The PDK used here is IHP SG13G2 with a modified .lib file: the timing, capacitance and power values were changed, while the .lef, .gds and wire RC files are unchanged. All results below are for the modified .lib, and differ from what the original PDK gives.

[src/rtl/mario_anim_pkg.sv]
// Shared types and constants for the player-sprite animation controller.
// Holds the frame enumeration, sprite geometry defaults, the size of one
// frame image inside the shared sprite ROM, the ROM address width and the
// transparent colour key.
package mario_anim_pkg;

  localparam int          SPR_W_DEF    = 26;
  localparam int          SPR_H_DEF    = 32;
  localparam int          WALK_DIV_DEF = 4;
  localparam int          ROM_LAT_DEF  = 1;
  localparam int          FRAME_WORDS  = 832;   // SPR_W_DEF * SPR_H_DEF
  localparam int          ROM_AW       = 13;    // 6 frames * 832 words = 4992
  localparam logic [23:0] TRANSP_KEY   = 24'hFF00FF;

  // Encoding doubles as the frame's slot index in the shared ROM.
  typedef enum logic [2:0] {
    FR_STAND = 3'd0,
    FR_WALK1 = 3'd1,
    FR_WALK2 = 3'd2,
    FR_WALK3 = 3'd3,
    FR_JUMP  = 3'd4,
    FR_DEAD  = 3'd5
  } frame_e;

  // Walk cycle order: WALK1 -> WALK2 -> WALK3 -> WALK1.
  function automatic frame_e next_walk(frame_e f);
    case (f)
      FR_WALK1: next_walk = FR_WALK2;
      FR_WALK2: next_walk = FR_WALK3;
      default:  next_walk = FR_WALK1;
    endcase
  endfunction

endpackage

[src/rtl/mario_sprite_addr.sv]
// Sprite ROM address generator (pipeline stage 1).
// Maps the current screen pixel into sprite-local coordinates, decides
// whether it lies inside the sprite box, applies horizontal mirroring and
// forms the shared-ROM address for the selected frame.
// Ports:
//   clk_i, reset_i     clock, synchronous active-high reset
//   draw_x_i/draw_y_i  current pixel position
//   spr_x_i/spr_y_i    sprite top-left corner (screen)
//   scroll_i           horizontal scroll offset
//   frame_i            current animation frame (frame_e encoding)
//   facing_left_i      mirror request
//   rom_addr_o         registered ROM read address
//   in_box_o           registered "pixel inside sprite" flag
module mario_sprite_addr
  import mario_anim_pkg::*;
#(
  parameter int SPR_W = SPR_W_DEF,
  parameter int SPR_H = SPR_H_DEF
) (
  input  logic              clk_i,
  input  logic              reset_i,
  input  logic [9:0]        draw_x_i,
  input  logic [9:0]        draw_y_i,
  input  logic [9:0]        spr_x_i,
  input  logic [9:0]        spr_y_i,
  input  logic [9:0]        scroll_i,
  input  logic [2:0]        frame_i,
  input  logic              facing_left_i,
  output logic [ROM_AW-1:0] rom_addr_o,
  output logic              in_box_o
);

  localparam int FW = SPR_W * SPR_H;

  logic [9:0]        rel_x;
  logic [9:0]        rel_y;
  logic [9:0]        col;
  logic              in_box;
  logic [ROM_AW-1:0] base;
  logic [ROM_AW-1:0] addr_d;
  logic [ROM_AW-1:0] rom_addr_q;
  logic              in_box_q;

  // NOTE: every signal assigned in always_comb gets a value on every path,
  // otherwise synthesis infers a latch to hold the old value.
  always_comb begin
    // Pixels left of / above the sprite wrap to large unsigned offsets and
    // so fail the box test without any signed arithmetic.
    rel_x  = draw_x_i - spr_x_i + scroll_i;
    rel_y  = draw_y_i - spr_y_i;
    in_box = (rel_x < 10'(SPR_W)) && (rel_y < 10'(SPR_H));
    // The death pose is stored only once, so it is never mirrored.
    col    = (facing_left_i && (frame_i != FR_DEAD)) ? 10'(SPR_W - 1) - rel_x : rel_x;
    base   = ROM_AW'(frame_i) * ROM_AW'(FW);
    addr_d = in_box ? base + ROM_AW'(rel_y) * ROM_AW'(SPR_W) + ROM_AW'(col) : base;
  end

  // NOTE: sequential state uses non-blocking assignments so every register
  // samples pre-edge values regardless of statement order.
  always_ff @(posedge clk_i) begin
    if (reset_i) begin
      rom_addr_q <= '0;
      in_box_q   <= 1'b0;
    end else begin
      rom_addr_q <= addr_d;
      in_box_q   <= in_box;
    end
  end

  assign rom_addr_o = rom_addr_q;
  assign in_box_o   = in_box_q;

endmodule

[src/rtl/mario_anim_ctrl.sv]
// Player-sprite animation sequencer and shared sprite-ROM scheduler.
// On each frame tick (rising edge of VGA_VS) it chooses the animation frame
// and facing; per pixel it issues a ROM address, aligns the in-box flag
// with the ROM data and produces the registered opaque flag and colour.
// Ports:
//   Clk, Reset               clock, synchronous active-high reset
//   frame_clk                VGA_VS, rising edge = frame tick
//   DrawX, DrawY             current pixel
//   mario_x, mario_y         sprite top-left corner
//   process                  horizontal scroll offset
//   move_left, move_right    motion requests
//   mario_in_air, mario_alive  player status
//   rom_addr / rom_data      shared sprite ROM interface
//   frame_id, facing_left    current frame and mirror flag
//   mario, mario_pic_out     opaque flag and pixel colour for color_mapper
module mario_anim_ctrl
  import mario_anim_pkg::*;
#(
  parameter int          SPR_W    = SPR_W_DEF,
  parameter int          SPR_H    = SPR_H_DEF,
  parameter int          WALK_DIV = WALK_DIV_DEF,
  parameter logic [23:0] TRANSP   = TRANSP_KEY,
  parameter int          ROM_LAT  = ROM_LAT_DEF
) (
  input  logic              Clk,
  input  logic              Reset,
  input  logic              frame_clk,
  input  logic [9:0]        DrawX,
  input  logic [9:0]        DrawY,
  input  logic [9:0]        mario_x,
  input  logic [9:0]        mario_y,
  input  logic [9:0]        process,
  input  logic              move_left,
  input  logic              move_right,
  input  logic              mario_in_air,
  input  logic              mario_alive,
  output logic [ROM_AW-1:0] rom_addr,
  input  logic [23:0]       rom_data,
  output logic [2:0]        frame_id,
  output logic              facing_left,
  output logic              mario,
  output logic [23:0]       mario_pic_out
);

  localparam int CNT_W = (WALK_DIV > 1) ? $clog2(WALK_DIV) : 1;

  logic             frame_clk_q;
  logic             tick;
  frame_e           state_q, state_d;
  logic [CNT_W-1:0] cnt_q, cnt_d;
  logic             facing_q, facing_d;
  logic             in_box_s1;
  logic [ROM_LAT-1:0] box_pipe_q;
  logic             box_aligned;
  logic             opaque;
  logic             mario_q;
  logic [23:0]      pic_q;

  // ---------------- frame tick ----------------
  always_ff @(posedge Clk) begin
    if (Reset) frame_clk_q <= 1'b0;
    else       frame_clk_q <= frame_clk;
  end

  assign tick = frame_clk & ~frame_clk_q;

  // ---------------- FSM: state register ----------------
  always_ff @(posedge Clk) begin
    if (Reset) begin
      state_q  <= FR_STAND;
      cnt_q    <= '0;
      facing_q <= 1'b0;
    end else begin
      state_q  <= state_d;
      cnt_q    <= cnt_d;
      facing_q <= facing_d;
    end
  end

  // ---------------- FSM: next state ----------------
  always_comb begin
    state_d  = state_q;
    cnt_d    = cnt_q;
    facing_d = facing_q;
    if (tick) begin
      if (!mario_alive || state_q == FR_DEAD) begin
        state_d = FR_DEAD;                    // sticky until Reset
      end else if (mario_in_air) begin
        state_d = FR_JUMP;
        cnt_d   = '0;
      end else begin
        if (move_left && !move_right) facing_d = 1'b1;
        if (move_right && !move_left) facing_d = 1'b0;
        if (move_left ^ move_right) begin
          if (state_q inside {FR_WALK1, FR_WALK2, FR_WALK3}) begin
            if (cnt_q == CNT_W'(WALK_DIV - 1)) begin
              cnt_d   = '0;
              state_d = next_walk(state_q);
            end else begin
              cnt_d = cnt_q + 1'b1;
            end
          end else begin
            state_d = FR_WALK1;
            cnt_d   = '0;
          end
        end else begin
          state_d = FR_STAND;
          cnt_d   = '0;
        end
      end
    end
  end

  // ---------------- FSM: outputs ----------------
  always_comb begin
    frame_id    = state_q;
    facing_left = facing_q;
  end

  // ---------------- stage 1: address generation ----------------
  mario_sprite_addr #(
    .SPR_W (SPR_W),
    .SPR_H (SPR_H)
  ) u_addr (
    .clk_i         (Clk),
    .reset_i       (Reset),
    .draw_x_i      (DrawX),
    .draw_y_i      (DrawY),
    .spr_x_i       (mario_x),
    .spr_y_i       (mario_y),
    .scroll_i      (process),
    .frame_i       (state_q),
    .facing_left_i (facing_q),
    .rom_addr_o    (rom_addr),
    .in_box_o      (in_box_s1)
  );

  // ---------------- ROM latency alignment ----------------
  // NOTE: the alignment flags are reset so a reset mid-line drops whatever
  // was in flight instead of letting stale in-box flags reach the output.
  always_ff @(posedge Clk) begin
    if (Reset) begin
      box_pipe_q <= '0;
    end else begin
      box_pipe_q[0] <= in_box_s1;
      for (int i = 1; i < ROM_LAT; i++) box_pipe_q[i] <= box_pipe_q[i-1];
    end
  end

  assign box_aligned = box_pipe_q[ROM_LAT-1];

  // ---------------- output stage ----------------
  assign opaque = box_aligned && (rom_data != TRANSP);

  always_ff @(posedge Clk) begin
    if (Reset) begin
      mario_q <= 1'b0;
      pic_q   <= '0;
    end else begin
      mario_q <= opaque;
      pic_q   <= opaque ? rom_data : 24'h0;
    end
  end

  assign mario         = mario_q;
  assign mario_pic_out = pic_q;

endmodule

[config.mk]
export PLATFORM = ihp-sg13g2
export DESIGN_NAME = mario_anim_ctrl
export DESIGN_NICKNAME = d
export VERILOG_FILES = /design/src/rtl/mario_anim_pkg.sv /design/src/rtl/mario_sprite_addr.sv /design/src/rtl/mario_anim_ctrl.sv
export SDC_FILE = /design/constraint.sdc
export NUM_CORES = 1
export LEC_CHECK = 0
export BUFFER_PORTS_ARGS = -buffer_cell sg13g2_buf_2
export CORE_AREA = 24 24 164 167
export DETAILED_ROUTE_END_ITERATION = 10
export DIE_AREA = 0 0 188 191
export LIB_FILES = /design/modified/sg13g2_stdcell_typ_1p20V_25C.lib
export PLACE_DENSITY = 0.83
export REMOVE_ABC_BUFFERS = 1
export SLEW_MARGIN = 20
export SYNTH_ARGS = -nofsm -noshare
export SYNTH_HDL_FRONTEND = slang
export SYNTH_SLANG_ARGS = --single-unit
export TNS_END_PERCENT = 30
[constraint.sdc]
create_clock -name Clk -period 3.3 [get_ports Clk]
set_input_delay 0.66 -clock Clk [delete_from_list [all_inputs] [get_ports Clk]]
set_output_delay 0.66 -clock Clk [all_outputs]
set_load 0.01 [all_outputs]
[ihp-sg13g2_excerpts/config.mk]
# Excerpt of ihp-sg13g2/config.mk
# A value set with ?= is a default, which the design's own settings replace.
export DONT_USE_CELLS += \
sg13g2_lgcp_1 \
sg13g2_sighold \
sg13g2_slgcp_1 \
sg13g2_dfrbp_2
export CORE_MARGIN ?= 17.5
export PLACE_DENSITY ?= 0.65
export MIN_ROUTING_LAYER    ?= Metal2
export MAX_ROUTING_LAYER    ?= Metal5
[ihp-sg13g2_excerpts/tech.lef]
# Excerpt of ihp-sg13g2/lef/sg13g2_tech.lef
LAYER Metal2
  TYPE ROUTING ;
  DIRECTION VERTICAL ;
  PITCH 0.48 ;
  WIDTH 0.20 ;
END Metal2
LAYER Metal3
  TYPE ROUTING ;
  DIRECTION HORIZONTAL ;
  PITCH 0.42 ;
  WIDTH 0.20 ;
END Metal3
LAYER Metal4
  TYPE ROUTING ;
  DIRECTION VERTICAL ;
  PITCH 0.48 ;
  WIDTH 0.20 ;
END Metal4
LAYER Metal5
  TYPE ROUTING ;
  DIRECTION HORIZONTAL ;
  PITCH 0.42 ;
  WIDTH 0.20 ;
END Metal5
# Excerpt of ihp-sg13g2/lef/sg13g2_stdcell.lef
SITE CoreSite
  CLASS CORE ;
  SIZE 0.48 BY 3.78 ;
END CoreSite
[ihp-sg13g2_excerpts/setRC.tcl]
# Excerpt of ihp-sg13g2/setRC.tcl
# Resistance in kohm and capacitance in pF, per um of wire. Final timing uses extracted values instead.
set_layer_rc -layer Metal2 -resistance 2.53519E-03 -capacitance 1.69121E-04
set_layer_rc -layer Metal3 -resistance 1.54329E-03 -capacitance 1.82832E-04
set_layer_rc -layer Metal4 -resistance 6.31424E-04 -capacitance 1.66454E-04
set_layer_rc -layer Metal5 -resistance 6.84051E-04 -capacitance 8.57431E-05
set_wire_rc -signal -resistance 2.07259E-03 -capacitance 1.73072E-04
set_wire_rc -clock -resistance 2.48603E-03 -capacitance 1.44812E-04
[ihp-sg13g2_excerpts/modified/cells.lib]
/* modified .lib (not the original values) */
/* Excerpt of the modified library that the flow read. It holds, for a selection of cell families,
   the type with the most total area after synthesis (run 1). It also covers part of the worst setup
   path after synthesis (run 1). Some of that path's arcs have their delay table, with only the
   index points near the path's slews and loads. Of an arc's conditions, only those that set its
   delay on the path are kept. Further tables are examples, with their first few index points only.
   Other cells, attributes and tables are omitted. */
/* /design/modified/sg13g2_stdcell_typ_1p20V_25C.lib (modified) */
library (sg13g2_stdcell_typ_1p20V_25C) {
  delay_model : table_lookup;
  capacitive_load_unit (1,pf);
  leakage_power_unit : "1pW";
  time_unit : "1ns";
  voltage_unit : "1V";
  nom_voltage : 1.2;
  power_lut_template (POWER_7x7ds1) {
    variable_1 : input_transition_time;
    variable_2 : total_output_net_capacitance;
  }
  lu_table_template (TIMING_DELAY_7x7ds1) {
    variable_1 : input_net_transition;
    variable_2 : total_output_net_capacitance;
  }
  power_lut_template (passive_POWER_7x1ds1) {
    variable_1 : input_transition_time;
  }
  cell (sg13g2_a21oi_1) {
    area : 9.072;
    cell_leakage_power : 95.0159;
    pin (Y) {
      direction : "output";
      function : "!((A1*A2)+B1)";
    }
    pin (A1) {
      direction : "input";
      capacitance : 0.00277281;
      rise_capacitance : 0.00274705;
      fall_capacitance : 0.00279857;
    }
    pin (A2) {
      direction : "input";
      capacitance : 0.00280553;
      rise_capacitance : 0.00284815;
      fall_capacitance : 0.00276291;
    }
    pin (B1) {
      direction : "input";
      capacitance : 0.00264803;
      rise_capacitance : 0.0027129;
      fall_capacitance : 0.00258317;
    }
  }
  cell (sg13g2_a221oi_1) {
    area : 14.5152;
    pin (Y) {
      direction : "output";
      function : "!((A1*A2)+(B1*B2)+C1)";
      timing () {
        related_pin : "B1";
        timing_sense : negative_unate;
        timing_type : combinational;
        when : "(A1 * !A2 * B2 * !C1)";
        cell_rise (TIMING_DELAY_7x7ds1) {
          index_1 ("0.0186, 0.0966");
          index_2 ("0.001, 0.0234");
          values ( \
            "0.0553526, 0.171815", \
            "0.0708209, 0.189051" \
          );
        }
      }
    }
    pin (A1) {
      direction : "input";
      capacitance : 0.00272923;
      rise_capacitance : 0.00270595;
      fall_capacitance : 0.0027525;
    }
    pin (A2) {
      direction : "input";
      capacitance : 0.00276227;
      rise_capacitance : 0.0028067;
      fall_capacitance : 0.00271785;
    }
    pin (B1) {
      direction : "input";
      capacitance : 0.00269057;
      rise_capacitance : 0.00268291;
      fall_capacitance : 0.00269822;
    }
    pin (B2) {
      direction : "input";
      capacitance : 0.00277894;
      rise_capacitance : 0.00283843;
      fall_capacitance : 0.00271946;
    }
    pin (C1) {
      direction : "input";
      capacitance : 0.00262743;
      rise_capacitance : 0.0026987;
      fall_capacitance : 0.00255616;
    }
  }
  cell (sg13g2_and2_1) {
    area : 9.072;
    cell_leakage_power : 202.287;
    pin (X) {
      direction : "output";
      function : "(A*B)";
    }
    pin (A) {
      direction : "input";
      capacitance : 0.00244086;
      rise_capacitance : 0.0024426;
      fall_capacitance : 0.00243911;
    }
    pin (B) {
      direction : "input";
      capacitance : 0.00243468;
      rise_capacitance : 0.00248592;
      fall_capacitance : 0.00238343;
    }
  }
  cell (sg13g2_and4_1) {
    area : 14.5152;
    pin (X) {
      direction : "output";
      function : "(A*B*C*D)";
      timing () {
        related_pin : "C";
        timing_sense : positive_unate;
        timing_type : combinational;
        cell_rise (TIMING_DELAY_7x7ds1) {
          index_1 ("0.0966, 0.174");
          index_2 ("0.001, 0.0234");
          values ( \
            "0.141027, 0.212841", \
            "0.159582, 0.232383" \
          );
        }
      }
    }
    pin (A) {
      direction : "input";
      capacitance : 0.00227498;
      rise_capacitance : 0.00226214;
      fall_capacitance : 0.00228781;
    }
    pin (B) {
      direction : "input";
      capacitance : 0.00239596;
      rise_capacitance : 0.00242905;
      fall_capacitance : 0.00236286;
    }
    pin (C) {
      direction : "input";
      capacitance : 0.00239154;
      rise_capacitance : 0.00243357;
      fall_capacitance : 0.00234951;
    }
    pin (D) {
      direction : "input";
      capacitance : 0.00239918;
      rise_capacitance : 0.00245028;
      fall_capacitance : 0.00234808;
    }
  }
  cell (sg13g2_buf_1) {
    area : 7.2576;
    cell_leakage_power : 118.039;
    pin (X) {
      direction : "output";
      function : "A";
    }
    pin (A) {
      direction : "input";
      capacitance : 0.0026708;
      rise_capacitance : 0.00270542;
      fall_capacitance : 0.00263618;
    }
  }
  cell (sg13g2_buf_4) {
    area : 14.5152;
    pin (X) {
      direction : "output";
      function : "A";
      timing () {
        related_pin : "A";
        timing_sense : positive_unate;
        timing_type : combinational;
        cell_rise (TIMING_DELAY_7x7ds1) {
          index_1 ("0.0186, 0.0966");
          index_2 ("0.001, 0.0936");
          values ( \
            "0.0566902, 0.117178", \
            "0.0900496, 0.151483" \
          );
        }
      }
    }
    pin (A) {
      direction : "input";
      capacitance : 0.00436854;
      rise_capacitance : 0.00455386;
      fall_capacitance : 0.00418323;
    }
  }
  cell (sg13g2_dfrbpq_1) {
    area : 48.9888;
    cell_leakage_power : 536.042;
    pin (Q) {
      direction : "output";
      function : "IQ";
      timing () {
        related_pin : "CLK";
        timing_sense : non_unate;
        timing_type : rising_edge;
        cell_rise (TIMING_DELAY_7x7ds1) {
          index_1 ("0.0186, 0.0966, 0.174");
          index_2 ("0.001, 0.0234, 0.039");
          values ( \
            "0.12036, 0.170598, 0.203951", \
            "0.14929, 0.199971, 0.233413", \
            "0.169055, 0.219643, 0.253077" \
          );
        }
      }
    }
    pin (CLK) {
      direction : "input";
      capacitance : 0.00312974;
      rise_capacitance : 0.00335537;
      fall_capacitance : 0.0028665;
      internal_power () {
        rise_power (passive_POWER_7x1ds1) {
          index_1 ("0.0186, 0.0966, 0.174");
          values ( \
            "0.010384, 0.0100209, 0.0100457" \
          );
        }
      }
    }
    pin (D) {
      direction : "input";
      capacitance : 0.00160417;
      rise_capacitance : 0.00159277;
      fall_capacitance : 0.00161558;
    }
    pin (RESET_B) {
      direction : "input";
      capacitance : 0.00574793;
      rise_capacitance : 0.00575915;
      fall_capacitance : 0.00573857;
    }
    ff (IQ,IQN) {
      clear : "RESET_B'";
      clocked_on : "CLK";
      next_state : "D";
    }
  }
  cell (sg13g2_inv_1) {
    area : 5.4432;
    cell_leakage_power : 51.6626;
    pin (Y) {
      direction : "output";
      function : "!(A)";
      timing () {
        related_pin : "A";
        timing_sense : negative_unate;
        timing_type : combinational;
        cell_rise (TIMING_DELAY_7x7ds1) {
          index_1 ("0.0186, 0.0966, 0.174");
          index_2 ("0.001, 0.0234");
          values ( \
            "0.0160405, 0.0662196", \
            "0.0310701, 0.0993556", \
            "0.0385783, 0.125603" \
          );
        }
      }
    }
    pin (A) {
      direction : "input";
      capacitance : 0.0028101;
      rise_capacitance : 0.00286082;
      fall_capacitance : 0.0027594;
    }
  }
  cell (sg13g2_mux2_1) {
    area : 18.144;
    cell_leakage_power : 246.339;
    pin (X) {
      direction : "output";
      function : "(!S*A0)+(S*A1)";
      timing () {
        related_pin : "A0";
        timing_sense : positive_unate;
        timing_type : combinational;
        cell_rise (TIMING_DELAY_7x7ds1) {
          index_1 ("0.0186, 0.0966, 0.174");
          index_2 ("0.001, 0.0234, 0.039");
          values ( \
            "0.0458799, 0.0868911, 0.112669", \
            "0.0665036, 0.107708, 0.133542", \
            "0.0805379, 0.122261, 0.148178" \
          );
        }
      }
    }
    pin (A0) {
      direction : "input";
      capacitance : 0.00358691;
      rise_capacitance : 0.00364168;
      fall_capacitance : 0.00353212;
    }
    pin (A1) {
      direction : "input";
      capacitance : 0.00372115;
      rise_capacitance : 0.0037757;
      fall_capacitance : 0.00366659;
    }
    pin (S) {
      direction : "input";
      capacitance : 0.0065149;
      rise_capacitance : 0.0065746;
      fall_capacitance : 0.0064552;
    }
  }
  cell (sg13g2_nand2_1) {
    area : 7.2576;
    cell_leakage_power : 65.8089;
    pin (Y) {
      direction : "output";
      function : "!(A*B)";
    }
    pin (A) {
      direction : "input";
      capacitance : 0.00363627;
      rise_capacitance : 0.00368883;
      fall_capacitance : 0.00358372;
    }
    pin (B) {
      direction : "input";
      capacitance : 0.00375243;
      rise_capacitance : 0.003901;
      fall_capacitance : 0.00360385;
    }
  }
  cell (sg13g2_nand2b_2) {
    area : 14.5152;
    pin (Y) {
      direction : "output";
      function : "!(!A_N*B)";
      timing () {
        related_pin : "A_N";
        timing_sense : positive_unate;
        timing_type : combinational;
        cell_fall (TIMING_DELAY_7x7ds1) {
          index_1 ("0.0186, 0.0966");
          index_2 ("0.001, 0.0468");
          values ( \
            "0.0614759, 0.13741", \
            "0.0893425, 0.165441" \
          );
        }
      }
    }
    pin (A_N) {
      direction : "input";
      capacitance : 0.0027716;
      rise_capacitance : 0.00281243;
      fall_capacitance : 0.00273077;
    }
    pin (B) {
      direction : "input";
      capacitance : 0.00707573;
      rise_capacitance : 0.00719256;
      fall_capacitance : 0.0069589;
    }
  }
  cell (sg13g2_nor2_1) {
    area : 7.2576;
    cell_leakage_power : 59.7049;
    pin (Y) {
      direction : "output";
      function : "!(A+B)";
    }
    pin (A) {
      direction : "input";
      capacitance : 0.00316231;
      rise_capacitance : 0.00313267;
      fall_capacitance : 0.00319195;
    }
    pin (B) {
      direction : "input";
      capacitance : 0.00303582;
      rise_capacitance : 0.00311248;
      fall_capacitance : 0.00295915;
    }
  }
  cell (sg13g2_nor2_2) {
    area : 10.8864;
    pin (Y) {
      direction : "output";
      function : "!(A+B)";
      timing () {
        related_pin : "A";
        timing_sense : negative_unate;
        timing_type : combinational;
        cell_fall (TIMING_DELAY_7x7ds1) {
          index_1 ("0.0186, 0.0966");
          index_2 ("0.001, 0.0234");
          values ( \
            "0.0174972, 0.0376045", \
            "0.0361785, 0.0680548" \
          );
        }
      }
    }
    pin (A) {
      direction : "input";
      capacitance : 0.00603545;
      rise_capacitance : 0.0059879;
      fall_capacitance : 0.006083;
    }
    pin (B) {
      direction : "input";
      capacitance : 0.00582849;
      rise_capacitance : 0.00598116;
      fall_capacitance : 0.00567581;
    }
  }
  cell (sg13g2_o21ai_1) {
    area : 9.072;
    cell_leakage_power : 138.038;
    pin (Y) {
      direction : "output";
      function : "!((A1+A2)*B1)";
      timing () {
        related_pin : "A1";
        timing_sense : negative_unate;
        timing_type : combinational;
        cell_rise (TIMING_DELAY_7x7ds1) {
          index_1 ("0.0186, 0.0966, 0.174");
          index_2 ("0.001, 0.0234");
          values ( \
            "0.0648363, 0.216918", \
            "0.0924879, 0.248351", \
            "0.110467, 0.275252" \
          );
        }
      }
      internal_power () {
        related_pin : "B1";
        rise_power (POWER_7x7ds1) {
          index_1 ("0.0186, 0.0966, 0.174");
          index_2 ("0.001, 0.0234");
          values ( \
            "0.00155353, 0.00202463", \
            "0.00141284, 0.00180812", \
            "0.00154886, 0.00167542" \
          );
        }
      }
    }
    pin (A1) {
      direction : "input";
      capacitance : 0.00438302;
      rise_capacitance : 0.00450343;
      fall_capacitance : 0.0042626;
    }
    pin (A2) {
      direction : "input";
      capacitance : 0.00434278;
      rise_capacitance : 0.0045858;
      fall_capacitance : 0.00409976;
    }
    pin (B1) {
      direction : "input";
      capacitance : 0.00417252;
      rise_capacitance : 0.00428951;
      fall_capacitance : 0.00405553;
    }
  }
  cell (sg13g2_or2_1) {
    area : 9.072;
    cell_leakage_power : 108.001;
    pin (X) {
      direction : "output";
      function : "(A+B)";
    }
    pin (A) {
      direction : "input";
      capacitance : 0.00348094;
      rise_capacitance : 0.00346761;
      fall_capacitance : 0.00349425;
    }
    pin (B) {
      direction : "input";
      capacitance : 0.00323894;
      rise_capacitance : 0.00331203;
      fall_capacitance : 0.00316583;
    }
  }
  cell (sg13g2_or3_1) {
    area : 12.7008;
    pin (X) {
      direction : "output";
      function : "(A+B+C)";
      timing () {
        related_pin : "C";
        timing_sense : positive_unate;
        timing_type : combinational;
        cell_fall (TIMING_DELAY_7x7ds1) {
          index_1 ("0.0186, 0.0966");
          index_2 ("0.001, 0.0234, 0.039");
          values ( \
            "0.122778, 0.204222, 0.246087", \
            "0.154022, 0.236177, 0.277711" \
          );
        }
      }
    }
    pin (A) {
      direction : "input";
      capacitance : 0.00365786;
      rise_capacitance : 0.00367278;
      fall_capacitance : 0.00364296;
    }
    pin (B) {
      direction : "input";
      capacitance : 0.00356396;
      rise_capacitance : 0.00361578;
      fall_capacitance : 0.00351214;
    }
    pin (C) {
      direction : "input";
      capacitance : 0.00338834;
      rise_capacitance : 0.00352414;
      fall_capacitance : 0.00325256;
    }
  }
  cell (sg13g2_tiehi) {
    area : 7.2576;
    cell_leakage_power : 70.26;
    pin (L_HI) {
      direction : "output";
      function : "1";
    }
  }
  cell (sg13g2_xnor2_1) {
    area : 14.5152;
    cell_leakage_power : 157.761;
    pin (Y) {
      direction : "output";
      function : "!(A^B)";
      timing () {
        related_pin : "B";
        timing_sense : non_unate;
        timing_type : combinational;
        cell_rise (TIMING_DELAY_7x7ds1) {
          index_1 ("0.0186, 0.0966, 0.174");
          index_2 ("0.001, 0.0234");
          values ( \
            "0.0287554, 0.109928", \
            "0.0460179, 0.131896", \
            "0.0568441, 0.152803" \
          );
        }
      }
      internal_power () {
        related_pin : "B";
        rise_power (POWER_7x7ds1) {
          index_1 ("0.0186, 0.0966");
          index_2 ("0.001, 0.0234, 0.039");
          values ( \
            "0.00747738, 0.0074463, 0.00727666", \
            "0.00716042, 0.00730861, 0.0072726" \
          );
        }
      }
    }
    pin (A) {
      direction : "input";
      capacitance : 0.00579044;
      rise_capacitance : 0.00582463;
      fall_capacitance : 0.00575626;
    }
    pin (B) {
      direction : "input";
      capacitance : 0.00524096;
      rise_capacitance : 0.0052629;
      fall_capacitance : 0.00521902;
    }
  }
}
The following results are with the modified .lib, not the original.
**Word-level counts from Yosys, hierarchy flattened**

Cells that the tools add are included.

- Input port bits: 81
- Flip-flop bits (word level): 47
- Output and inout port bits: 42
- Logic and storage cells: 66

- Magnitude comparators: 2
- Multiplexer cells: 14
- Multiply operators: 2
- Reductions and logical operators: 16
- Eq/ne operators: 8
- Add/subtract/negate cells: 7
- Bitwise gates (word level): 7

Operator list:

| kind | count |
|---|---|
| $ne A24 B24 Y1 const B | 1 |
| $sub A10 B10 Y10 | 2 |
| $mux W3 | 5 |
| $add A13 B10 Y13 | 1 |
| $add A13 B13 Y13 | 1 |
| $mux W13 | 1 |
| $mul A10 B4 Y12 const B | 1 |
| $add A10 B10 Y10 | 1 |
| $lt A10 B5 Y1 const B | 1 |
| $lt A10 B6 Y1 const B | 1 |
| $mux W10 | 1 |
| $sub A5 B10 Y10 const A | 1 |
| $mux W2 | 4 |
| $mul A3 B4 Y7 const B | 1 |
| $eq A3 B2 Y1 const B | 2 |
| $logic_and A1 B1 Y1 | 5 |
| $ne A5 B4 Y1 const B | 1 |
| $not A1 Y1 | 5 |
| $pmux W2 S2 | 1 |
| $reduce_and A2 Y1 | 2 |
| $reduce_and A4 Y1 | 1 |
| $reduce_or A2 Y1 | 2 |
| $eq A3 B1 Y1 const B | 1 |
| $eq A3 B3 Y1 const B | 1 |
| 10 further kinds | 13 |

**Longest topological paths before layout**

Gate-level depths: netlist (run 1).

- Depth in word-level cells: 7
- Mapped depth: 24

**By module**

A second synthesis (run 1) with hierarchy kept.

- Cells, all modules: 825
- Area, all modules: 10274.2 sq um

By module, submodules not included:

| module | instances | seq. area each (sq um) | area an instance (sq um) | cells an instance |
|---|---|---|---|---|
| mario_sprite_addr | 1 | 685.8 | 7841.2 | 708 |
| mario_anim_ctrl | 1 | 1616.6 | 2433.0 | 117 |

**Worst setup path before layout (run 1)**

Ideal clock, no wire load.

- Path type: input port to flip-flop
- From: input port mario_y[1]
- To: register u_addr.rom_addr_q[11] (netlist: u_addr.rom_addr_o[11])
- Stages: 22
- Setup slack: 0.452 ns
- Path buffers: 5
- Arrival: 2.757 ns
- Setup time: 0.091 ns
- Required time: 3.209 ns
- Cell sequence: buf_8 > nand2b_2 > a221oi_1 > buf_4 > buf_16 > nand2b_1 > a221oi_1 > or3_1 > buf_2 > nor4_1 > a221oi_1 > buf_2 > xnor2_1 > nor4_1 > or4_1 > or4_1 > a221oi_1 > nor4_2 > a221oi_1 > and4_1 > nor2_2 > nand4_1

- Longest elaborated chain between the ends: 5
- Elaborated cells between the ends (all ways): 7
- Classes of those cells: add/sub: 3; mul: 1; order compare: 1; mux: 1; reduce/logical: 1

RTL lines:

| what | RTL line | RTL |
|---|---|---|
| start: declaration | mario_anim_ctrl.sv:31 | `input logic [9:0] mario_y,` |
| $sub A10 B10 Y10 * | mario_sprite_addr.sv:50 | `rel_y = draw_y_i - spr_y_i;` |
| $mul A10 B4 Y12 | mario_sprite_addr.sv:55 | `addr_d = in_box ? base + ROM_AW'(rel_y) * ROM_AW'(SPR_W) + ROM_AW'(col) : base;` |
| $add A13 B13 Y13 | mario_sprite_addr.sv:55 |  |
| $add A13 B10 Y13 | mario_sprite_addr.sv:55 |  |
| $mux W13 * | mario_sprite_addr.sv:55 |  |
| end signal: assignment | mario_sprite_addr.sv:65 | `rom_addr_q <= addr_d;` |
| end: declaration | mario_sprite_addr.sv:41 | `logic [ROM_AW-1:0] rom_addr_q;` |

Mark *: on every way between the ends. The rest lies on a longest branch, timed or not.
A chain may end at the register's enable or synchronous reset.

**Worst setup path after layout (run 1)**

- From: input port DrawY[2]
- To: register u_addr.rom_addr_q[11] (netlist: u_addr.rom_addr_o[11])

- Longest elaborated chain between the ends: 5
- Elaborated cells between the ends (all ways): 7
- Classes of those cells: add/sub: 3; mul: 1; order compare: 1; mux: 1; reduce/logical: 1

RTL lines:

| what | RTL line | RTL |
|---|---|---|
| start: declaration | mario_anim_ctrl.sv:29 | `input logic [9:0] DrawY,` |
| $sub A10 B10 Y10 * | mario_sprite_addr.sv:50 |  |
| $mul A10 B4 Y12 | mario_sprite_addr.sv:55 |  |
| $add A13 B13 Y13 | mario_sprite_addr.sv:55 |  |
| $add A13 B10 Y13 | mario_sprite_addr.sv:55 |  |
| $mux W13 * | mario_sprite_addr.sv:55 |  |

Marked as above.

**The excerpt's cells in the synthesized netlist (run 1)**

Instances and area:

| cell type | count | area (sq um) |
|---|---|---|
| dfrbpq_1 | 47 | 2302.5 |
| xnor2_1 | 91 | 1320.9 |
| o21ai_1 | 80 | 725.8 |
| nor2_1 | 89 | 645.9 |
| nand2_1 | 83 | 602.4 |
| a21oi_1 | 64 | 580.6 |
| and2_1 | 45 | 408.2 |
| a221oi_1 | 26 | 377.4 |
| buf_1 | 43 | 312.1 |
| mux2_1 | 9 | 163.3 |
| or2_1 | 18 | 163.3 |
| inv_1 | 29 | 157.9 |
| and4_1 | 10 | 145.2 |
| or3_1 | 4 | 50.8 |
| buf_4 | 3 | 43.5 |
| nand2b_2 | 2 | 29.0 |
| nor2_2 | 2 | 21.8 |
| tiehi | 1 | 7.3 |
| types not in the excerpt (21) | 308 | 3459.3 |
| total | 954 | 11517.1 |

**Slew, load and delay along the worst setup path after synthesis (run 1)**

Ideal clock, no wire load.

- Path type: input port to flip-flop
- Input arrival: 0.6600 ns

Arc by arc:

| cell type | timing arc | edges | slew at the input (ns) | fanout | output load (pF) | arc delay (ns) |
|---|---|---|---|---|---|---|
| buf_8 | A -> X | fall -> fall | 0.0000 | 10 | 0.0382 | 0.0538 |
| nand2b_2 | A_N -> Y | fall -> fall | 0.0233 | 7 | 0.0208 | 0.0959 |
| a221oi_1 | B1 -> Y | fall -> rise | 0.0550 | 1 | 0.0046 | 0.0812 |
| buf_4 | A -> X | rise -> rise | 0.0733 | 5 | 0.0361 | 0.1032 |
| buf_16 | A -> X | rise -> rise | 0.0432 | 10 | 0.0356 | 0.0598 |
| nand2b_1 | A_N -> Y | rise -> rise | 0.0192 | 2 | 0.0072 | 0.0514 |
| a221oi_1 | A1 -> Y | rise -> fall | 0.0406 | 3 | 0.0096 | 0.0583 |
| or3_1 | C -> X | fall -> fall | 0.0600 | 1 | 0.0030 | 0.1468 |
| buf_2 | A -> X | fall -> fall | 0.0378 | 9 | 0.0261 | 0.0831 |
| nor4_1 | A -> Y | fall -> rise | 0.0420 | 2 | 0.0080 | 0.1532 |
| a221oi_1 | C1 -> Y | rise -> fall | 0.1448 | 1 | 0.0030 | 0.0386 |
| buf_2 | A -> X | fall -> fall | 0.0383 | 6 | 0.0236 | 0.0806 |
| xnor2_1 | B -> Y | fall -> rise | 0.0391 | 5 | 0.0179 | 0.0956 |
| nor4_1 | B -> Y | rise -> fall | 0.1090 | 1 | 0.0035 | 0.0546 |
| or4_1 | B -> X | fall -> fall | 0.0372 | 2 | 0.0068 | 0.2292 |
| or4_1 | A -> X | fall -> fall | 0.0592 | 1 | 0.0027 | 0.2251 |
| a221oi_1 | B1 -> Y | fall -> rise | 0.0449 | 3 | 0.0121 | 0.1188 |
| nor4_2 | C -> Y | rise -> fall | 0.1269 | 1 | 0.0027 | 0.0486 |
| a221oi_1 | B2 -> Y | fall -> rise | 0.0334 | 3 | 0.0099 | 0.1113 |
| and4_1 | C -> X | rise -> rise | 0.1109 | 1 | 0.0060 | 0.1605 |
| nor2_2 | A -> Y | rise -> fall | 0.0444 | 1 | 0.0036 | 0.0264 |
| nand4_1 | A -> Y | fall -> rise | 0.0162 | 1 | 0.0016 | 0.0205 |

- Arrival: 2.7566 ns
- Required time: 3.2090 ns
- Setup slack: 0.4523 ns

The following results are with the modified .lib, not the original.
==> reports/qor.yml, run 1 <==
num_io_pins: 123
ant_nets_after_route: 0
fanout_violations: 0
core_area_um2: 19500
cts_tree: "built"
cellInternalPower_mw: 1.40
synthDistinctLibCells: 39
numPortBuffers: 122
holdBufCountCts: 0
num-nets-final: 1192
period_needed_ns: 3.05
final_core_utilization: 0.659
area_growth_pct: 11.7
power.density_cell_area_nw_per_um2: 198
placed_cell_area_um2: 12600
critical_path.endpoint_type: "flop"
worst_hold_path_type: "reg -> reg"
clk_transition_reported_paths_ns: 0.02
wl_per_cell_um: 22.4
grt_max_degree: 9
timing.slew.headroom: 0.879
grt-ovfl-total: 0
numClockSinks: 47
outcome: "finished, final reports clean"
power_frac_clock: 0.117
timing.max_cap.violations: 0
fp.dieH_um: 191
cts-htree-levels: 3
final-max-slew-violation-count: 0
power.ir.vdd_worst_v: 0.00803
clk-insertion-delay-late_ns: 0.14
worst_path_most_repeated_cell: "sg13g2_a221oi_1"
power.share.sequential: 0.292
route.vias.total: 6932
detail_route.drc_violations: 0
critical_path.slowest_cell: "sg13g2_a221oi_1"
cpPeakStageDelay_ns: 0.26
post_synth_main_area_contributors: "sg13g2_dfrbpq_1, sg13g2_xnor2_1, sg13g2_o21ai_1"
commonest_cells_after_routing_fill_and_taps_aside: "sg13g2_buf_2, sg13g2_xnor2_1, sg13g2_nor2_1, sg13g2_nand2_1, sg13g2_o21ai_1"
worst_clock_skew_ns: 0.00308
firstDrtPassIters: 5
core.rowCount: 37
total_leakage_power_nw: 523
combinationalPowerShare: 0.592
finalWirelength_mm: 24.8
final.period_utilization: 0.925
synth_seq_area_share: 0.200
gate_count_post_synth: 954
first_pass_grt_wire_length_mm: 39.9
vias_per_cell: 6.25
dr.first_iter.drc_count: 520
synth_top_area_cell: "sg13g2_dfrbpq_1"
switch_pwr_mw: 1.15
timing.final.hold_violations: 0
drive_gt1_frac: 0.135
crit_type: "in -> reg"
die_area_um2: 35900
cp_cell_sequence: "buf_2 -> inv_1 -> a221oi_1 -> o21ai_1 -> buf_1 -> a21oi_2 -> or3_1 -> and2_1 -> xnor2_1 -> xnor2_1 -> nor4_1 -> or4_1 -> or4_1 -> a221oi_1 -> nor4_2 -> a221oi_1 -> and4_1 -> nor2_2 -> nand4_1"
root_buffer: "sg13g2_buf_8"
rsz_0062_raised_after_global_routing: "false"
place_congestion: 0.587
power.switching_fraction: 0.452
report.final.setup_viol: 0
worst_ep_arrival_time_ns: 3.10
synth_largest_type_area_fraction: 0.200
tapcell.inserted: 0
worst-slew-pin-transition_ns: 0.303
setup_total_negative_slack_ns: 0
initial_core_util: 0.590
crit_fanout: 8
final_design_area_no_fill_um2: 12900
all_layer_gr_usage: 0.0905
start_kind: "input pin"
die_width_um: 188
synth.avg_cell_area_um2: 12.1
max_freq_ghz: 0.328
worst_hold_slack_ns: 0.195
synthesis.area_um2: 11500
most_frequent_standard_cell_in_the_layout_excluding_fill_and_tap_cells: "sg13g2_buf_2"
final.fill_count: 1104
clock_tree.buffer_depth: 2
synth-seq-cells: 47
number_of_antenna_violations_at_the_first_check_in_global_routing: 0
synthesis.yosys.warnings: 1
cts_buffers: 9
grt_pass1_vias: 6695
place.detailed.hpwl_mm: 20.9
antenna-diode-count: 0
crit_required_ns: 3.35
## worst paths after layout
| kind | startpoint | to | slack [ns] | depth (start not counted) |
|---|---|---|---|---|
| max | DrawY[2] | u_addr.rom_addr_o[11] | 0.25 | 19 |
| min reg2reg | u_addr.in_box_o | box_aligned | 0.20 | 1 |
| max reg2reg | frame_id[0] | u_addr.rom_addr_o[11] | 0.98 | 18 |
| min | u_addr.in_box_o | box_aligned | 0.20 | 1 |
## worst max-delay path, delay by kind of cell
family	cells	cell delay, ns
and+or+nand+nor	9	1.12
xor gates and xnor gates	2	0.21
AOI/OAI and AO/OA	5	0.84
buffers and inverters	3	0.26
## synthesized netlist by cell type (all sizes together)
cell,count
nor2,91
xnor2,91
nand2,85
o21ai,80
a21oi,67
buf,59
nand3,48
dfrbpq,47
and2,45
nor3,38
inv,29
nand2b,29
nand4,27
a21o,26
a221oi,26
nor2b,25
xor2,21
a22oi,20
nor4,20
or2,18
nand3b,15
and3,12
or4,11
and4,10
mux2,9
or3,4
tiehi,1
## power by group through the flow
stage               clock [mW]  combinational, mW  sequential [mW]
floorplan                    0               1.17            0.752
global placement             0               1.45            0.749
detailed placement           0               1.47            0.750
CTS                      0.305               1.48            0.744
global route             0.323               1.67            0.745
finish                   0.298               1.51            0.745
## state kept, by name, summed over array words and instances (netlist names)
register           flops
frame_clk_q            1
frame_id               3
u_addr.rom_addr_o     13
cnt_q                  2
u_addr.in_box_o        1
mario                  1
mario_pic_out         24
facing_left            1
box_aligned            1
## layout make-up
cell class	instances	area, µm²	share of cell area
Timing Repair Buffer	159	1380	0.107
Inverter	29	158	0.0123
Tie cell	47	341	0.0265
Clock buffer	10	221	0.0172
Sequential cell	47	2300	0.179
Multi-Input combinational cell	818	8470	0.658
## metal layers
layer | vias to the layer above | GRT usage | routed length [µm]
Metal5 | - | 0 | 0
Metal4 | 0 | 0.00137 | 704
Metal3 | 151 | 0.134 | 10200
Metal2 | 3118 | 0.240 | 13900
Metal1 | 3663 | - | -
## stage by stage
| stage | cells | power (mW) | worst slack (ns) |
|---|---|---|---|
| CTS | 1107 | 2.53 | 0.277 |
| global placement | 1097 | 2.20 | 0.197 |
| finish | 1110 | 2.55 | 0.249 |
| floorplan | 941 | 1.92 | 0.218 |
| detailed placement | 1097 | 2.22 | 0.134 |
| global route | 1110 | 2.74 | 0.0498 |
## timing repair
| item | in CTS | in global routing |
|---|---|---|
| setup buffers | 0 | 3 |
| setup endpoints to repair | 0 | 1 |
| resized for setup | 0 | 0 |
## kinds of logic (layout without fill, tap and decap cells)
family,Yosys count,count (layout),share of synthesized area
other,1,47,0.000630
DFF,47,47,0.200
AOI/OAI and AO/OA,219,219,0.198
buffers and inverters,88,198,0.0643
muxes,9,9,0.0142
xor gates and xnor gates,112,112,0.141
and+or+nand+nor,478,478,0.382
No activity file was read; power rests on OpenSTA's default activity.
==> run 2: changes to the inputs <==
Settings changed: CORE_AREA 24 24 164 167 to 24 24 160 163, DIE_AREA 0 0 188 191 to 0 0 184 187, PLACE_DENSITY 0.83 to 0.87.
Clock period 3.3 ns to 3.8 ns, I/O delays scaled along.
The following results are with the modified .lib, not the original.
==> reports/qor.yml, run 2 (same netlist as run 1, synthesis figures left out) <==
outcome: "finished, final reports clean"
root_buffer: "sg13g2_buf_4"
cts_buffers: 9
finalWorstSetupSlack_ns: 0.445
report.final.setup_viol: 0
fp.dieH_um: 187
metal3_wirelength_mm: 10.6
worst_hold_slack_ns: 0.207
critPathTopFamily: "simple AND/OR/NAND/NOR gates"
combinationalPowerShare: 0.613
fin_total_pwr_mw: 2.14
power.switching_fraction: 0.463
power.share.sequential: 0.301
ant_nets_after_route: 0
grt-ovfl-total: 0
core_area_um2: 18500
start_kind: "input pin"
final_design_area_no_fill_um2: 12700
firstDrtPassIters: 5
numClockSinks: 47
detail_route.wirelength.metal2_mm: 13.3
place_congestion: 0.594
setup_total_negative_slack_ns: 0
number_of_flip_flops_under_the_largest_register_name: 24
worst_ep_arrival_time_ns: 3.45
number_of_antenna_violations_at_the_first_check_in_global_routing: 0
finalWirelength_mm: 24.8
timing.final.hold_violations: 0
worst-slew-pin-transition_ns: 0.377
critical_path.slowest_cell: "sg13g2_a221oi_1"
most_frequent_standard_cell_in_the_layout_excluding_fill_and_tap_cells: "sg13g2_buf_2"
crit_fanout: 8
vias_per_cell: 6.26
cts_resized: 0
worst_hold_path_type: "reg -> reg"
register_cell_area_after_layout_um2: 2300
worst_clock_skew_ns: 0.00664
placed_cell_area_um2: 12600
final_core_utilization: 0.689
num_io_pins: 123
clk-insertion-delay-late_ns: 0.19
cts.repair_timing.setup_buffer_count: 0
clk_transition_reported_paths_ns: 0.04
power.density_cell_area_nw_per_um2: 168
commonest_cells_after_routing_fill_and_taps_aside: "sg13g2_buf_2, sg13g2_xnor2_1, sg13g2_nor2_1, sg13g2_nand2_1, sg13g2_o21ai_1"
power.ir.vdd_worst_v: 0.00312
cpPeakStageDelay_ns: 0.25
metal4_length_um: 850
detail_route.drc_violations: 0
antenna-diode-count: 0
timing.max_cap.violations: 0
cp_cell_sequence: "buf_2 -> buf_1 -> nand2b_2 -> a221oi_1 -> buf_1 -> or2_1 -> a221oi_1 -> nor3_1 -> nand3_1 -> a221oi_1 -> xnor2_1 -> nor4_1 -> or4_1 -> or4_1 -> a221oi_1 -> nor4_2 -> a221oi_1 -> and4_1 -> nor2_2 -> nand4_1"
instance_count_after_placement_with_tap_cells_included: 1093
timing.slew.headroom: 0.849
switch_pwr_mw: 0.991
multi_input_area_um2: 8470
dp_slack_ns: 0.303
cts_tree: "built"
die_area_um2: 34400
initial_core_util: 0.623
first_pass_grt_wire_length_mm: 40.2
grt_pass1_vias: 6762
cts-htree-levels: 3
fin_cells: 1103
tapcell.inserted: 0
wl_per_cell_um: 22.4
fanout_violations: 0
grt_max_degree: 9
power_frac_clock: 0.086
crit_required_ns: 3.89
period_needed_ns: 3.36
num-nets-final: 1185
worst_path_most_repeated_cell: "sg13g2_a221oi_1"
final.period_utilization: 0.883
all_layer_gr_usage: 0.0966
max_freq_ghz: 0.298
route.vias.total: 6908
core.rowCount: 36
total_leakage_power_nw: 453
final.fill_count: 1012
worst-path-buf-inv: 3
highest_layer: "Metal5"
place.detailed.hpwl_mm: 20.7
rsz_0062_raised_after_global_routing: "false"
critical_path.endpoint_type: "flop"
drive_gt1_frac: 0.135
cellInternalPower_mw: 1.15
die_width_um: 184
crit_type: "in -> reg"
numPortBuffers: 122
holdBufCountCts: 0
dr.first_iter.drc_count: 515
area_growth_pct: 10.6
final-max-slew-violation-count: 0
clock_tree.buffer_depth: 2
## run 2: cell types whose count changed in the layout (fill, tap and decap cells not counted), sizes merged
cell  previous run  this run
buf            169       162
## run 2: layer usage
metal,track usage,up-vias
Metal1,-,3635
Metal2,0.257,3068
Metal3,0.143,202
Metal4,0.000400,3
Metal5,0,-
## run 2: area by class of cell
| cell class | count | share of cell area |
|---|---|---|
| clock buffer | 10 | 0.0110 |
| sequential | 47 | 0.181 |
| inverter | 29 | 0.0124 |
| multi-input combinational | 818 | 0.665 |
| timing repair buffer | 152 | 0.104 |
| tie | 47 | 0.0268 |
## run 2: worst paths after layout
path / depth (start not counted) / endpoint / slack [ns] / startpoint
setup / recovery: 20 / u_addr.rom_addr_o[11] / 0.44 / DrawY[1]
hold / removal: 1 / box_aligned / 0.21 / u_addr.in_box_o
setup reg to reg: 18 / u_addr.rom_addr_o[11] / 1.38 / frame_id[0]
hold reg to reg: 1 / box_aligned / 0.21 / u_addr.in_box_o
## run 2: worst reg2reg max path: stages, from the launching register on
cell,delay [ns]
sg13g2_dfrbpq_1,0.19
sg13g2_inv_1,0.13
sg13g2_or2_1,0.17
sg13g2_and2_1,0.17
sg13g2_buf_1,0.17
sg13g2_nand3_1,0.08
sg13g2_o21ai_1,0.11
sg13g2_a221oi_1,0.06
sg13g2_o21ai_1,0.18
sg13g2_nand4_1,0.17
sg13g2_nand3_1,0.07
sg13g2_a221oi_1,0.09
sg13g2_or4_1,0.19
sg13g2_a221oi_1,0.14
sg13g2_nor4_2,0.05
sg13g2_a221oi_1,0.13
sg13g2_and4_1,0.17
sg13g2_nor2_2,0.03
sg13g2_nand4_1,0.02
## run 2: power groups by stage
stage / Sequential [mW] / Clock (mW) / Combinational, mW
final: 0.645 / 0.184 / 1.31
after detailed placement: 0.652 / 0 / 1.28
after floorplan: 0.653 / 0 / 1.01
after CTS: 0.645 / 0.190 / 1.29
after global placement: 0.652 / 0 / 1.25
after global routing: 0.645 / 0.208 / 1.47
